===== src/rtl/mii_rx_pkg.sv =====
// Shared types and constants for the MII receive frame decoder and its CRC helper.
package mii_rx_pkg;
  typedef enum logic [1:0] {
    S_IDLE,
    S_PREAMBLE,
    S_DATA,
    S_DROP
  } rx_state_e;

  localparam logic [3:0]  PREAMBLE_NIBBLE = 4'h5;
  localparam logic [3:0]  SFD_NIBBLE      = 4'hD;
  localparam logic [31:0] CRC_INIT        = 32'hFFFF_FFFF;
  localparam logic [31:0] CRC_POLY        = 32'hEDB8_8320;
  localparam logic [31:0] CRC_RESIDUE     = 32'hDEBB_20E3;
endpackage


===== src/rtl/crc32_d8.sv =====
// Combinational Ethernet CRC-32 step: one byte, LSB first, reflected polynomial.
module crc32_d8
  import mii_rx_pkg::*;
(
  input  logic [31:0] crc,
  input  logic [7:0]  data,
  output logic [31:0] crc_next
);
  always_comb begin
    crc_next = crc;
    for (int i = 0; i < 8; i++) begin
      if (crc_next[0] ^ data[i]) crc_next = (crc_next >> 1) ^ CRC_POLY;
      else                       crc_next = crc_next >> 1;
    end
  end
endmodule


===== src/rtl/mii_rx_frame.sv =====
// MII receive frame decoder: preamble/SFD strip, byte assembly, FCS/length/alignment status.
// Optional frame/CRC-error counters are built only when MII_RX_STATS_EN is defined.
module mii_rx_frame
  import mii_rx_pkg::*;
#(
  parameter int MIN_FRAME_BYTES = 64,
  parameter int MAX_FRAME_BYTES = 1518
) (
  input  logic        eth_rx_clk,
  input  logic        rstn,
  input  logic [3:0]  eth_rx_d,
  input  logic        eth_rx_dv,
  input  logic        eth_rx_err,
  output logic [7:0]  rx_byte,
  output logic        rx_byte_valid,
  output logic        rx_sof,
  output logic        rx_eof,
  output logic        rx_crc_ok,
  output logic        rx_frame_err,
  output logic [10:0] rx_len,
  output logic [15:0] frame_count,
  output logic [15:0] crc_err_count
);
  localparam logic [10:0] MIN_LEN = 11'(MIN_FRAME_BYTES);
  localparam logic [10:0] MAX_LEN = 11'(MAX_FRAME_BYTES);

  rx_state_e   state, state_nxt;
  logic        phase;
  logic [3:0]  low_nib;
  logic [31:0] crc, crc_nxt;
  logic [10:0] len, len_inc;
  logic        phy_err, too_long;
  logic [7:0]  cur_byte;
  logic        sfd_hit, data_nib, eof_hit, crc_good, frame_bad;

  assign cur_byte  = {eth_rx_d, low_nib};
  assign sfd_hit   = (state == S_PREAMBLE) && eth_rx_dv && (eth_rx_d == SFD_NIBBLE);
  assign data_nib  = (state == S_DATA) && eth_rx_dv;
  assign eof_hit   = (state == S_DATA) && !eth_rx_dv;
  assign len_inc   = (len == 11'h7FF) ? len : len + 11'd1;
  assign crc_good  = (crc == CRC_RESIDUE);
  // phase=1 at dv fall means an odd nibble count; the dangling nibble never reached the CRC.
  assign frame_bad = !crc_good || phase || phy_err || too_long || (len < MIN_LEN);

  crc32_d8 u_crc (
    .crc      (crc),
    .data     (cur_byte),
    .crc_next (crc_nxt)
  );

  always_ff @(posedge eth_rx_clk or negedge rstn) begin
    if (!rstn) state <= S_IDLE;
    else       state <= state_nxt;
  end

  always_comb begin
    state_nxt = state;
    case (state)
      S_IDLE:
        if (eth_rx_dv) state_nxt = (eth_rx_d == PREAMBLE_NIBBLE) ? S_PREAMBLE : S_DROP;
      S_PREAMBLE:
        if (!eth_rx_dv)                      state_nxt = S_IDLE;
        else if (eth_rx_d == SFD_NIBBLE)     state_nxt = S_DATA;
        else if (eth_rx_d != PREAMBLE_NIBBLE) state_nxt = S_DROP;
      S_DATA:  if (!eth_rx_dv) state_nxt = S_IDLE;
      S_DROP:  if (!eth_rx_dv) state_nxt = S_IDLE;
      default: state_nxt = S_IDLE;
    endcase
  end

  always_ff @(posedge eth_rx_clk or negedge rstn) begin
    if (!rstn) begin
      phase         <= 1'b0;
      low_nib       <= '0;
      crc           <= '0;
      len           <= '0;
      phy_err       <= 1'b0;
      too_long      <= 1'b0;
      rx_byte       <= '0;
      rx_byte_valid <= 1'b0;
      rx_sof        <= 1'b0;
      rx_eof        <= 1'b0;
      rx_crc_ok     <= 1'b0;
      rx_frame_err  <= 1'b0;
      rx_len        <= '0;
    end else begin
      rx_byte_valid <= 1'b0;
      rx_sof        <= 1'b0;
      rx_eof        <= 1'b0;
      if (sfd_hit) begin
        phase    <= 1'b0;
        crc      <= CRC_INIT;
        len      <= '0;
        phy_err  <= 1'b0;
        too_long <= 1'b0;
      end
      if (data_nib) begin
        if (eth_rx_err) phy_err <= 1'b1;
        if (!phase) begin
          low_nib <= eth_rx_d;
          phase   <= 1'b1;
        end else begin
          phase <= 1'b0;
          crc   <= crc_nxt;
          len   <= len_inc;
          // Oversize bytes still feed CRC and length, but are not presented downstream.
          if (len < MAX_LEN) begin
            rx_byte       <= cur_byte;
            rx_byte_valid <= 1'b1;
            rx_sof        <= (len == 11'd0);
          end else begin
            too_long <= 1'b1;
          end
        end
      end
      if (eof_hit) begin
        rx_eof       <= 1'b1;
        rx_crc_ok    <= crc_good;
        rx_frame_err <= frame_bad;
        rx_len       <= len;
      end
    end
  end

`ifdef MII_RX_STATS_EN
  always_ff @(posedge eth_rx_clk or negedge rstn) begin
    if (!rstn) begin
      frame_count   <= '0;
      crc_err_count <= '0;
    end else if (eof_hit) begin
      if (!frame_bad) frame_count   <= frame_count + 16'd1;
      if (!crc_good)  crc_err_count <= crc_err_count + 16'd1;
    end
  end
`else
  assign frame_count   = '0;
  assign crc_err_count = '0;
`endif
endmodule


===== config.mk =====
export PLATFORM = asap7
export DESIGN_NAME = mii_rx_frame
export DESIGN_NICKNAME = d
export VERILOG_FILES = /design/src/rtl/mii_rx_pkg.sv /design/src/rtl/crc32_d8.sv /design/src/rtl/mii_rx_frame.sv
export SDC_FILE = /design/constraint.sdc
export NUM_CORES = 1
export LEC_CHECK = 0
export BUFFER_PORTS_ARGS = -buffer_cell BUFx2_ASAP7_75t_R
export CAP_MARGIN = 20
export CELL_PAD_IN_SITES_DETAIL_PLACEMENT = 2
export CELL_PAD_IN_SITES_GLOBAL_PLACEMENT = 2
export CORE_MARGIN = 1
export CORE_UTILIZATION = 36
export CORNER = BC
export CTS_CLUSTER_DIAMETER = 30
export DETAILED_ROUTE_END_ITERATION = 16
export PLACE_DENSITY_LB_ADDON = 0.08
export SYNTH_ARGS = -nofsm -noshare
export SYNTH_HDL_FRONTEND = slang
export SYNTH_SLANG_ARGS = --single-unit

===== constraint.sdc =====
# times in ps, capacitances in fF
create_clock -name eth_rx_clk -period 190 [get_ports eth_rx_clk]
set_input_delay 38 -clock eth_rx_clk [delete_from_list [all_inputs] [get_ports eth_rx_clk]]
set_output_delay 38 -clock eth_rx_clk [all_outputs]
set_load 0.5 [all_outputs]

===== asap7_excerpts/config.mk =====
# From asap7/config.mk (excerpt)
# The design's config.mk overrides what is set with ?=.
export DONT_USE_CELLS          = *x1p*_ASAP7* *xp*_ASAP7*
export DONT_USE_CELLS          += SDF* ICG*
export IO_PLACER_H             ?= M4
export IO_PLACER_V             ?= M5
export MIN_ROUTING_LAYER       ?= M2
export MIN_CLK_ROUTING_LAYER   ?= M4
export MAX_ROUTING_LAYER       ?= M7

===== asap7_excerpts/tech.lef =====
# From asap7/lef/asap7_tech_1x_201209.lef (excerpt)
LAYER M2
  TYPE ROUTING ;
  DIRECTION HORIZONTAL ;
  WIDTH 0.018 ;
  PITCH 0.045 0.036 ;
END M2
LAYER M3
  TYPE ROUTING ;
  DIRECTION VERTICAL ;
  PITCH 0.036 ;
  WIDTH 0.018 ;
END M3
LAYER M4
  TYPE ROUTING ;
  DIRECTION HORIZONTAL ;
  PITCH 0.048 ;
  WIDTH 0.024 ;
END M4
LAYER M5
  TYPE ROUTING ;
  DIRECTION VERTICAL ;
  PITCH 0.048 ;
  WIDTH 0.024 ;
END M5
LAYER M6
  TYPE ROUTING ;
  DIRECTION HORIZONTAL ;
  PITCH 0.064 ;
  WIDTH 0.032 ;
END M6
LAYER M7
  TYPE ROUTING ;
  DIRECTION VERTICAL ;
  PITCH 0.064 ;
  WIDTH 0.032 ;
  TYPE ROUTING ;
  DIRECTION VERTICAL ;
END M7
# From asap7/lef/asap7sc7p5t_28_R_1x_220121a.lef (excerpt)
SITE asap7sc7p5t
  CLASS CORE ;
  SIZE 0.054 BY 0.270 ;
END asap7sc7p5t

===== asap7_excerpts/setRC.tcl =====
# From asap7/setRC.tcl (excerpt)
# kohm/um and fF/um, for estimates until the routed wires are extracted.
set_layer_rc -layer M2 -resistance 4.62311E-02 -capacitance 1.84542E-01
set_layer_rc -layer M3 -resistance 3.63251E-02 -capacitance 1.53955E-01
set_layer_rc -layer M4 -resistance 2.03083E-02 -capacitance 1.89434E-01
set_layer_rc -layer M5 -resistance 1.93005E-02 -capacitance 1.71593E-01
set_layer_rc -layer M6 -resistance 1.18619E-02 -capacitance 1.76146E-01
set_layer_rc -layer M7 -resistance 1.25311E-02 -capacitance 1.47030E-01
set_wire_rc -signal -resistance 3.23151E-02 -capacitance 1.73323E-01
set_wire_rc -clock -resistance 5.13971E-02 -capacitance 1.44549E-01

===== asap7_excerpts/cells.lib =====
/* An excerpt, not the whole library; the values are those that the flow read. It holds, for a
   selection of cell families, the type with the most total area after synthesis of run 1. It also
   covers part of the worst setup path after layout of run 1. Delay tables are given for some arcs
   of that path. Further tables are examples, with their first few index points only. Units and
   nominal conditions, the same in each file, are given once. Everything else is left out. */
/* asap7/lib/NLDM/asap7sc7p5t_AO_RVT_FF_nldm_211120.lib.gz */
library (asap7sc7p5t_AO_RVT_FF_nldm_211120) {
  delay_model : table_lookup;
  capacitive_load_unit (1,ff);
  leakage_power_unit : "1pW";
  time_unit : "1ps";
  voltage_unit : "1V";
  nom_temperature : 0;
  nom_voltage : 0.77;
  operating_conditions (PVT_0P77V_0C) {
    process : 1;
    temperature : 0;
    voltage : 0.77;
  }
  cell (AOI22x1_ASAP7_75t_R) {
    area : 0.1458;
    leakage_power () {
      value : 122.703;
    }
    pin (Y) {
      direction : output;
      function : "(!A1 * !B1) + (!A1 * !B2) + (!A2 * !B1) + (!A2 * !B2)";
      max_capacitance : 46.08;
    }
    pin (A1) {
      direction : input;
      capacitance : 1.19891;
    }
    pin (A2) {
      direction : input;
      capacitance : 1.33496;
    }
    pin (B1) {
      direction : input;
      capacitance : 1.10319;
    }
    pin (B2) {
      direction : input;
      capacitance : 1.24856;
    }
  }
}
/* asap7/lib/NLDM/asap7sc7p5t_INVBUF_RVT_FF_nldm_220122.lib.gz */
library (asap7sc7p5t_INVBUF_RVT_FF_nldm_211120) {
  cell (BUFx2_ASAP7_75t_R) {
    area : 0.0729;
    leakage_power () {
      value : 86.9786;
    }
    pin (Y) {
      direction : output;
      function : "A";
      max_capacitance : 92.16;
    }
    pin (A) {
      direction : input;
      capacitance : 0.577042;
    }
  }
  cell (INVx1_ASAP7_75t_R) {
    area : 0.04374;
    leakage_power () {
      value : 32.6162;
    }
    pin (Y) {
      direction : output;
      function : "!A";
      max_capacitance : 46.08;
    }
    pin (A) {
      direction : input;
      capacitance : 0.683716;
    }
  }
}
/* asap7/lib/NLDM/asap7sc7p5t_SIMPLE_RVT_FF_nldm_211120.lib.gz */
library (asap7sc7p5t_SIMPLE_RVT_FF_nldm_250407) {
  lu_table_template (delay_template_7x7) {
    variable_1 : input_net_transition;
    variable_2 : total_output_net_capacitance;
  }
  power_lut_template (power_template_7x7) {
    variable_1 : input_transition_time;
    variable_2 : total_output_net_capacitance;
  }
  cell (XNOR2x2_ASAP7_75t_R) {
    area : 0.16038;
    cell_leakage_power : 154.365;
    leakage_power () {
      value : 154.365;
    }
    pin (Y) {
      direction : output;
      function : "(A * B) + (!A * !B)";
      max_capacitance : 92.16;
      timing () {
        related_pin : "B";
        timing_sense : non_unate;
        timing_type : combinational;
        cell_rise (delay_template_7x7) {
          index_1 ("5, 10, 20, 40, 80, 160, 320");
          index_2 ("1.44, 2.88, 5.76, 11.52, 23.04, 46.08, 92.16");
          values ( \
            "20.2804, 22.5535, 26.6155, 34.3538, 49.5949, 79.9903, 140.713", \
            "21.748, 24.0141, 28.081, 35.8203, 51.0566, 81.4498, 142.173", \
            "24.3823, 26.647, 30.717, 38.4573, 53.7024, 84.1071, 144.818", \
            "27.984, 30.251, 34.3231, 42.0639, 57.2969, 87.6904, 148.423", \
            "33.1852, 35.4639, 39.5367, 47.2814, 62.5536, 92.9038, 153.617", \
            "40.6356, 42.9341, 47.0218, 54.7773, 70.0252, 100.459, 161.107", \
            "51.6216, 53.9281, 58.0407, 65.8239, 81.1063, 111.496, 172.279" \
          );
        }
      }
      internal_power () {
        related_pin : "B";
        rise_power (power_template_7x7) {
          index_1 ("5, 10");
          index_2 ("1.44, 2.88");
          values ( \
            "1.28126, 1.30148", \
            "1.26902, 1.28803" \
          );
        }
      }
    }
    pin (A) {
      direction : input;
      capacitance : 1.08224;
    }
    pin (B) {
      direction : input;
      capacitance : 1.01434;
    }
  }
}
/* asap7/lib/NLDM/asap7sc7p5t_SEQ_RVT_FF_nldm_220123.lib */
library (asap7sc7p5t_SEQ_RVT_FF_nldm_220123) {
  lu_table_template (delay_template_7x7) {
    variable_1 : input_net_transition;
    variable_2 : total_output_net_capacitance;
  }
  power_lut_template (passive_power_template_7x1) {
    variable_1 : input_transition_time;
  }
  cell (DFFASRHQNx1_ASAP7_75t_R) {
    area : 0.37908;
    leakage_power () {
      value : 190.671;
    }
    pin (QN) {
      direction : output;
      function : "IQN";
      max_capacitance : 46.08;
      timing () {
        related_pin : "CLK";
        timing_sense : non_unate;
        timing_type : rising_edge;
        cell_rise (delay_template_7x7) {
          index_1 ("5, 10, 20, 40, 80, 160, 320");
          index_2 ("0.72, 1.44, 2.88, 5.76, 11.52, 23.04, 46.08");
          values ( \
            "36.9439, 40.4758, 46.3054, 55.9834, 72.4464, 103.23, 163.707", \
            "38.459, 42.001, 47.8334, 57.5094, 74.0094, 104.727, 165.441", \
            "41.1668, 44.7092, 50.5411, 60.2201, 76.7139, 107.432, 168.159", \
            "45.1073, 48.6359, 54.4694, 64.1477, 80.6348, 111.372, 172.001", \
            "50.24, 53.786, 59.6159, 69.2883, 85.7843, 116.456, 177.253", \
            "56.9003, 60.432, 66.263, 75.9417, 92.3965, 123.158, 183.723", \
            "64.9872, 68.507, 74.3301, 83.9773, 100.474, 131.281, 191.669" \
          );
        }
      }
    }
    pin (CLK) {
      direction : input;
      capacitance : 0.503152;
      internal_power () {
        when : "(!D * !RESETN * !SETN * !QN)";
        rise_power (passive_power_template_7x1) {
          index_1 ("5, 10");
          values ( \
            "0.3345, 0.32966" \
          );
        }
      }
    }
    pin (D) {
      direction : input;
      capacitance : 0.623429;
    }
    pin (RESETN) {
      direction : input;
      capacitance : 0.802909;
    }
    pin (SETN) {
      direction : input;
      capacitance : 1.16446;
    }
    ff (IQN,IQNN) {
      clear : "!SETN";
      clocked_on : "CLK";
      next_state : "!D";
      preset : "!RESETN";
    }
  }
}

Use of the excerpt's cells after synthesis of run 1 --
Cells by type:
- DFFASRHQNx1 | count 76, area of all instances 28.810 µm²
- XNOR2x2 | count 60, area of all instances 9.623 µm²
- AOI22x1 | count 32, area of all instances 4.666 µm²
- BUFx2 | count 45, area of all instances 3.280 µm²
- INVx1 | count 59, area of all instances 2.581 µm²
- types not in the excerpt (25) | count 145, area of all instances 15.017 µm²
- all cells | count 417, area of all instances 63.977 µm²

Cell delays on the worst setup path of the routed design of run 1 --
Extracted parasitics: loads include the wires, and delays are computed at the effective capacitance, not at the whole load.
Start of the path: kind register to register, launch clock arrival 46.8 ps
Arc by arc:
- DFFASRHQNx1 | timing arc CLK->QN, edges rise->rise, wire delay to the input 0.0 ps, input slew 17.2 ps, output load 2.64 fF, cell delay 48.6 ps, arrival at the output 95.4 ps
- XNOR2x2 | timing arc A->Y, edges rise->fall, wire delay to the input 0.5 ps, input slew 26.3 ps, output load 3.28 fF, cell delay 32.2 ps, arrival at the output 128.1 ps
- XNOR2x2 | timing arc B->Y, edges fall->rise, wire delay to the input 0.4 ps, input slew 13.7 ps, output load 2.59 fF, cell delay 24.4 ps, arrival at the output 152.9 ps
- XNOR2x2 | timing arc A->Y, edges rise->fall, wire delay to the input 0.2 ps, input slew 12.4 ps, output load 3.04 fF, cell delay 29.2 ps, arrival at the output 182.3 ps
- XNOR2x2 | timing arc B->Y, edges fall->rise, wire delay to the input 0.2 ps, input slew 12.7 ps, output load 2.89 fF, cell delay 24.5 ps, arrival at the output 206.9 ps
- XOR2x2 | timing arc B->Y, edges rise->fall, wire delay to the input 0.6 ps, input slew 13.6 ps, output load 1.30 fF, cell delay 20.5 ps, arrival at the output 228.1 ps
- AOI22x1 | timing arc B1->Y, edges fall->rise, wire delay to the input 0.1 ps, input slew 8.6 ps, output load 0.77 fF, cell delay 10.3 ps, arrival at the output 238.5 ps
At the end point: data arrival time 238.6 ps, required time 223.7 ps, slack -14.9 ps

==> run_results.csv, run 1 <==
group,metric,value,unit
run_status,status,"complete, but fails checks",
run_status,violations,"setup timing",
cts,clockBufferDepth,2,
yosys,synth_top_area_frac,0.450,
grt,grt_pass1_vias,4333,
sta,drv_slew,0,
cts,cts_tree,"done",
critical_path,worst_r2r_endpoint,"crc[20]",
min_path,whs_path_depth,2,
grt,grt_max_degree,28,
yosys,synth_area,64.0,um2
floorplan,fp-row-count,49,
run,maxCapViolations,0,
floorplan,io_pins,64,
sta,max_freq,4880,MHz
sta,final-setup-viol-count,29,
power,leakage,47.7,nW
yosys,syn-instance-count,417,
yosys,yosys_most_used_dff,"DFFASRHQNx1",
final_layout,fin_nets,624,
sta,min_period_over_period,1.08,
critical_path,cp-end-kind,"flip-flop",
yosys,syn_avg_cell_area,0.153,um2
drt,via_per_inst,6.04,
grt,grt_overflow,0,
drt,drtAntennaViolNets,0,
floorplan,die_h,15.3,um
yosys,synth_top_cell_by_area,"DFFASRHQNx1",
final_layout,area_growth,28.7,%
critical_path,crit_path_start_kind,"flip-flop",
cts,cts_buffers,9,
yosys,async_flop_share,1.00,
sta,tightest_slew,62.5,ps
sta,fin_ws,-14.9,ps
place,io_buffers,31,
yosys,yosysUniqueCellTypes,30,
drt,drtPass1Iterations,3,
grt,grt_pass1_wl,2280,um
yosys,netlist_top_cells_area,"DFFASRHQNx1, XNOR2x2, AOI22x1",
drt,initialDrtViolationCount,124,
final_layout,stdcell_count,718,
sta,finalHoldViolations,0,
sta,fin_worst_skew,3.15,ps
drt,wl_per_cell,2.03,um
drt,vias,4335,
sta,relSlewSlack,0.805,
yosys,yosysMostFrequentCell,"DFFASRHQNx1",
cts,clkTransAtPathRegs,18,ps
floorplan,core-area,176,um2
final_layout,drive_above_1_share,0.419,
cts,cts_root_buf,"BUFx4",
cts,ctsHtreeMaxLevel,3,
critical_path,cp.arrival,239,ps
yosys,seq_area_frac_synth,0.450,
power,p_per_area,67300,nW/um2
critical_path,timing.rr.start,"low_nib[0]",
yosys,synth.top_cells.by_count,"DFFASRHQNx1, XNOR2x2, INVx1",
place,hpwlAfterDp,1120,um
min_path,whs_endpoint,"phy_err",
cts,insertion_delay,48,ps
place,dp_cells,688,
grt,grtUsageTotal,0.0786,
yosys,yosys_register_bits,76,
min_path,min_from,"eth_rx_err",
place,gp_congestion,0.558,
final_layout,antenna_cells,0,
drt,drc,0,
floorplan,die_area,235,um2
critical_path,r2r_cells,6,
power,irDropWorstVdd,20.3,mV
floorplan,start_util,0.364,
yosys,yosysWarnings,1,
critical_path,ff2ff_setup_slack,-15,ps
floorplan,die_w,15.3,um
sta,post-route-min-period,205,ps
min_path,hold_class,"input pin to flip-flop",
critical_path,crit_required,224,ps
sta,grt_setup_unrepaired,"yes",
critical_path,cp_max_fo,3,
power,finalPower,0.00554,W
cts,clock_sinks,76,
critical_path,path_class,"flip-flop to flip-flop",
drt,routed_wl,1460,um
[worst max-delay path: stages (launching register included)]
cell,delay [ps]
DFFASRHQNx1,49
XNOR2x2,32
XNOR2x2,24
XNOR2x2,29
XNOR2x2,24
XOR2x2,21
AOI22x1,10
[worst max-delay path by stage]
stage | to | startpoint | slack, ps
final | crc[20] | low_nib[0] | -15
after global routing | crc[19] | crc[3] | -19
after CTS | crc[19] | low_nib[3] | -14
after detailed placement | crc[19] | eth_rx_d[2] | -15
after global placement | crc[19] | eth_rx_d[2] | -14
after floorplan | crc[19] | low_nib[0] | -27
[state kept, by name, indices dropped and copies added, names as in the netlist, 2 cells and up]
signal / cells
rx_len: 11
state: 2
crc: 32
low_nib: 4
len: 11
rx_byte: 8
[metal layers]
metal	vias up	global-route usage	wire [um]
M6	0	0	0
M7	-	0	0
M3	166	0.157	718
M2	2509	0.184	617
M1	1616	-	-
M4	44	0.0181	81
M5	0	0.0249	43
[area by class of cell]
cell class,instances,area [um2]
clock buffer,12,1.50
fill,1102,93.4
clock inverter,3,0.233
timing repair buffer,130,12.1
multi-input combinational,232,29.5
inverter,59,2.58
sequential,76,28.8
tie,108,4.72
tap,98,2.86
[report_power, final]
part	leakage, nW	internal (W)	switching (W)
logic	37.1	0.00256	0.00146
clock network	1.38	0.000204	0.000221
registers	9.23	0.000925	0.000180
total	47.7	0.00369	0.00186
[layout by cell type, fill, tap and decap left out, drive strengths merged, types with 10 or more instances in the layout]
cell type,n
NOR2,11
NAND2,20
XNOR2,60
DFFASRHQN,76
AO21,14
AOI22,32
XOR2,15
TIEHI,76
TIELO,32
OR3,10
OA21,20
INV,62
BUF,142
[timing repair]
item,CTS,global route
cloned,0,0
resized for setup,11,14
hold buffers,1,0
pin swaps,23,22
endpoints found under the setup margin,38,51
endpoints found under the hold margin,14,0
setup buffers,10,4
[cells by family after synthesis]
| kind of cell | count (synthesis) | share of synthesized area |
|---|---|---|
| compound gates | 79 | 0.149 |
| xor+xnor | 75 | 0.188 |
| buf+inv | 107 | 0.0975 |
| flops | 76 | 0.450 |
| other cells | 2 | 0.00137 |
| simple gates | 78 | 0.114 |
[metrics by stage]
| stage | setup slack, ps | utilization | instance area [um2] | TNS [ps] | hold slack, ps |
|---|---|---|---|---|---|
| 3_5_place_dp | -14.8 | 0.444 | 78.1 | -207 | 38.5 |
| 5_1_grt | -18.9 | 0.468 | 82.3 | -289 | 3.40 |
| 4_1_cts | -14.4 | 0.462 | 81.2 | -153 | 3.97 |
| 3_3_place_gp | -13.8 | 0.444 | 78.1 | -181 | 38.3 |
| 2_1_floorplan | -27.4 | - | 68.9 | -288 | 21.1 |
| 6_report | -14.9 | 0.468 | 82.3 | -164 | 5.34 |
No activity file was read; power rests on OpenSTA's default activity.
==> run 2: changes to the inputs <==
Settings changed: CELL_PAD_IN_SITES_DETAIL_PLACEMENT 2 to 0, SLEW_MARGIN set to 30.
==> run 2 against run 1 <==
Against the previous run: the flow still finishes with violations (setup timing); sequential cell count is the same; utilization is 0.14 points lower; clock skew rose by 0.69 ps; sequential power is essentially flat; count of clock-buffer cells in the layout down 1; maximum frequency grew 0.14%; largest cell class unchanged; largest power group unchanged.
==> run_results.csv, run 2 (synthesis results as in run 1) <==
group,metric,value,unit
critical_path,cpPeakStageDelay,48,ps
floorplan,die_h,15.3,um
grt,grt_overflow,0,
critical_path,path_class,"flip-flop to flip-flop",
grt,grtUsagem3,0.131,
cts,insertion_delay,48,ps
cts,cts_tree,"done",
sta,fin_ws,-14.6,ps
final_layout,fin_nets,622,
floorplan,fp-row-count,49,
min_path,hold_class,"input pin to flip-flop",
floorplan,start_util,0.364,
final_layout,reg_top3,"crc (32), len (11), rx_len (11)",
critical_path,cp-end-kind,"flip-flop",
drt,drc,0,
floorplan,io_pins,64,
drt,drtAntennaViolNets,0,
grt,gr-usage-m4,0.0190,
final_layout,drive_above_1_share,0.418,
power,p_per_area,66300,nW/um2
drt,wl_per_cell,1.84,um
sta,tightest_slew,65.1,ps
grt,grt_pass1_vias,3945,
grt,grt_max_degree,28,
sta,post-route-min-period,205,ps
drt,initialDrtViolationCount,84,
cts,clock_sinks,76,
power,leakage,47.4,nW
min_path,min_from,"eth_rx_err",
place,gp_congestion,0.558,
sta,relSlewSlack,0.797,
place,pre_cts_ws,-15.2,ps
drt,routed_wl,1320,um
floorplan,die_area,235,um2
critical_path,cp.arrival,237,ps
place,io_buffers,31,
grt,grtUsageTotal,0.0714,
place,hpwlAfterDp,1000,um
final_layout,most-common-layout-cells,"BUFx3, DFFASRHQNx1, TIEHIx1",
run_status,status,"complete, but fails checks",
cts,cts_buffers,9,
critical_path,crit_required,223,ps
sta,max_freq,4890,MHz
grt,grt.busiest_layer,"M2",
final_layout,final-seq-area,28.8,um2
floorplan,core-area,176,um2
critical_path,critical-path-top-delay-family,"XOR/XNOR gates",
critical_path,slowest_stage,"DFFASRHQNx1",
final_layout,fillCellCount,956,
drt,drtPass1Iterations,4,
critical_path,worstPathBufferInverterCount,0,
power,irDropWorstVdd,22.8,mV
critical_path,timing.rr.start,"low_nib[0]",
sta,grt_setup_unrepaired,"yes",
critical_path,ff2ff_setup_slack,-15,ps
grt,use_m2,0.177,
critical_path,cp_cell_sequence,"XNOR2x2 -> XNOR2x2 -> XNOR2x2 -> XNOR2x2 -> XOR2x2 -> AOI22x1",
cts,cts_root_buf,"BUFx4",
sta,finalHoldViolations,0,
sta,fin_worst_skew,3.84,ps
final_layout,largest_register_ff_count,32,
final_layout,regMostFlops,"crc",
sta,drv_slew,0,
drt,via_per_inst,5.96,
floorplan,die_w,15.3,um
sta,min_period_over_period,1.08,
final_layout,layout_commonest_cell,"BUFx3",
critical_path,crit_top_cell,"XNOR2x2",
cts,clkTransAtPathRegs,18,ps
sta,fin_hold_ws,4.97,ps
run_status,violations,"setup timing",
grt,grt_pass1_wl,2070,um
power,finalPower,0.00544,W
sta,final-setup-viol-count,21,
final_layout,area_growth,28.3,%
critical_path,cp_max_fo,3,
final_layout,multi_input_area,29.5,um2
cts,clockBufferDepth,2,
critical_path,crit_path_start_kind,"flip-flop",
drt,vias,4274,
final_layout,antenna_cells,0,
run,maxCapViolations,0,
cts,ctsHtreeMaxLevel,3,
critical_path,crit_start,"low_nib[0]",
==> run 2: through the flow <==
step | instance area, um2 | setup TNS [ps] | util | cells
after global routing | 82.1 | -266 | 0.467 | 717
after CTS | 80.9 | -163 | 0.460 | 711
final | 82.1 | -142 | 0.467 | 717
after global placement | 78.1 | -181 | 0.444 | 688
after detailed placement | 78.1 | -183 | 0.444 | 688
after floorplan | 68.9 | -288 | - | 523
==> run 2: worst paths after layout <==
path                         endpoint  cells past startpoint
max reg2reg                   crc[20]                      6
max                           crc[20]                      6
min in group asynchronous   rx_len[6]                      2
min                           phy_err                      2
max in group asynchronous  low_nib[2]                      3
min reg2reg                   crc[22]                      1
==> run 2: area by class of cell <==
cell class	count	share of cell area
tap	98	0.0348
timing repair buffer	128	0.145
tie	108	0.0575
multi-input combinational	232	0.360
inverter	59	0.0316
sequential	76	0.351
clock buffer	11	0.0149
clock inverter	5	0.00497
==> run 2: power by group <==
group | internal (W) | switching, W
Combinational | 0.00253 | 0.00142
Sequential | 0.000924 | 0.000170
Clock | 0.000171 | 0.000227
Total | 0.00362 | 0.00181
==> run 2: worst register-to-register path: cells and delay by family (launching register included) <==
family	cells	stage delay, ps
xor gates and xnor gates	5	132
DFF	1	48
AOI/OAI and AO/OA	1	10
==> run 2: metal layers <==
| metal | routed length, um | share of wire |
|---|---|---|
| M2 | 577 | 0.44 |
| M3 | 605 | 0.46 |
| M4 | 88 | 0.067 |
| M5 | 46 | 0.035 |
| M6 | 0 | 0 |
| M7 | 0 | 0 |
==> run 2: repair_timing <==
| action | in CTS | in global routing |
|---|---|---|
| setup endpoints to repair | 37 | 47 |
| setup buffers | 6 | 6 |
| endpoints found under the hold margin | 14 | 0 |
| gates resized for setup | 12 | 10 |
| pin swaps | 19 | 17 |
| hold buffers | 1 | 0 |
==> run 3: changes to the inputs <==
Settings changed: CELL_PAD_IN_SITES_GLOBAL_PLACEMENT 2 to 1, CORE_UTILIZATION 36 to 40.
==> run 3 against run 2 <==
Against the previous run: the flow still finishes with violations (setup timing); sequential cell count did not move; die area fell by 8.7%; wire length fell by 2.5%; via count rose by 1.0%; count of clock-buffer cells in the layout rose by 2; utilization rose by 5.4 points.
==> run_results.csv, run 3 (synthesis results as in run 1) <==
group,metric,value,unit
run_status,status,"complete, but fails checks",
run_status,violations,"setup timing",
final_layout,reg_top3,"crc (32), len (11), rx_len (11)",
sta,drv_slew,0,
final_layout,fillCellCount,847,
place,gp_congestion,0.579,
critical_path,crit_required,222,ps
floorplan,start_util,0.409,
final_layout,regMostFlops,"crc",
grt,grt_pass1_wl,2030,um
drt,wl_per_cell,1.80,um
drt,via_per_inst,6.05,
critical_path,cp_max_fo,3,
final_layout,most-common-layout-cells,"BUFx3, DFFASRHQNx1, TIEHIx1",
final_layout,drive_above_1_share,0.413,
cts,clkTransAtPathRegs,18,ps
sta,post-route-min-period,205,ps
sta,final-setup-viol-count,21,
final_layout,antenna_cells,0,
final_layout,area_growth,27.2,%
critical_path,ff2ff_setup_slack,-15,ps
cts,cts_buffers,9,
sta,max_freq,4880,MHz
power,p_per_area,67000,nW/um2
final_layout,fin_nets,625,
cts,clock_sinks,76,
min_path,whs_path_depth,2,
sta,grt_setup_unrepaired,"yes",
power,leakage,46.4,nW
critical_path,timing.rr.start,"low_nib[0]",
critical_path,cpPeakStageDelay,49,ps
sta,fin_ws,-14.7,ps
final_layout,layout_commonest_cell,"BUFx3",
critical_path,cp-end-kind,"flip-flop",
critical_path,crit_top_cell,"XNOR2x2",
drt,drtAntennaViolNets,0,
final_layout,largest_register_ff_count,32,
grt,grt_max_degree,47,
floorplan,io_pins,64,
critical_path,cp_cell_sequence,"XNOR2x2 -> XNOR2x2 -> XNOR2x2 -> XNOR2x2 -> XOR2x2 -> AOI22x1",
critical_path,crit_path_start_kind,"flip-flop",
cts,cts_root_buf,"BUFx4",
drt,routed_wl,1290,um
cts,ctsHtreeMaxLevel,3,
min_path,whs_endpoint,"state[1]",
critical_path,slowest_stage,"DFFASRHQNx1",
min_path,hold_class,"input pin to flip-flop",
drt,vias,4317,
place,io_buffers,31,
sta,fin_worst_skew,3.15,ps
cts,clockBufferDepth,2,
sta,tns,-149,ps
sta,finalHoldViolations,0,
run,maxCapViolations,0,
critical_path,critical-path-top-delay-family,"XOR/XNOR gates",
floorplan,die_w,14.6,um
cts,cts_tree,"done",
critical_path,r2r_cells,6,
place,hpwlAfterDp,962,um
final_layout,fin_area,81.4,um2
drt,initialDrtViolationCount,65,
floorplan,die_area,215,um2
grt,grtUsageTotal,0.0757,
power,irDropWorstVdd,23.6,mV
floorplan,core-area,156,um2
critical_path,path_class,"flip-flop to flip-flop",
cts,insertion_delay,47,ps
critical_path,cp.arrival,237,ps
grt,grt_overflow,0,
sta,min_period_over_period,1.08,
floorplan,die_h,14.6,um
critical_path,worstPathBufferInverterCount,0,
sta,tightest_slew,78.5,ps
min_path,min_from,"eth_rx_dv",
place,placed_cell_area,77.9,um2
critical_path,worst_r2r_endpoint,"crc[20]",
drt,drc,0,
floorplan,fp-row-count,46,
grt,grt_pass1_vias,3933,
drt,drtPass1Iterations,3,
sta,relSlewSlack,0.755,
-- run 3: worst max-delay path by stage --
stage                            from  endpoint  slack [ps]  cells after the start
after floorplan            low_nib[0]   crc[19]         -27                      6
after global placement    eth_rx_d[2]   crc[19]         -14                      7
after detailed placement  eth_rx_d[2]   crc[19]         -15                      7
after CTS                  low_nib[3]   crc[19]         -13                      6
after global routing       low_nib[1]   crc[20]         -18                      6
final                      low_nib[0]   crc[20]         -15                      6
-- run 3: repair_timing --
item,4_1_cts,5_1_grt
hold buffers,2,0
endpoints found under the hold margin,6,0
gates resized for setup,5,7
cloned,1,1
endpoints found under the setup margin,33,37
setup buffers,1,9
pin swaps,21,18
-- run 3: per-layer routing --
metal / wire length (um) / GRT usage / vias to the layer above
M7: 0 / 0 / -
M6: 0 / 0 / 0
M5: 34 / 0.0217 / 0
M4: 114 / 0.0251 / 40
M3: 599 / 0.139 / 213
M2: 537 / 0.186 / 2444
M1: - / - / 1620
-- run 3: area by class of cell --
class	count	area, um2	share of cell area
multi-input combinational	233	29.3	0.361
sequential	76	28.8	0.354
timing repair buffer	130	11.5	0.142
tie	108	4.72	0.0581
tap	92	2.68	0.0330
inverter	59	2.58	0.0317
clock buffer	13	1.47	0.0181
clock inverter	3	0.233	0.00287
-- run 3: power breakdown --
part	total [W]	internal (W)	switching (W)
logic	0.00395	0.00252	0.00143
registers	0.00109	0.000925	0.000168
clock network	0.000409	0.000194	0.000215
total	0.00545	0.00364	0.00181
-- run 3: through the flow --
step	std cells	util	hold WS (ps)	setup WS [ps]	power (W)
after floorplan	523	-	21.1	-27.4	0.00420
after global placement	684	0.499	38.2	-13.7	0.00495
after detailed placement	684	0.499	38.7	-14.7	0.00496
after CTS	704	0.513	2.58	-13.4	0.00542
after global routing	714	0.521	0.269	-17.6	0.00563
final	714	0.521	4.35	-14.7	0.00545
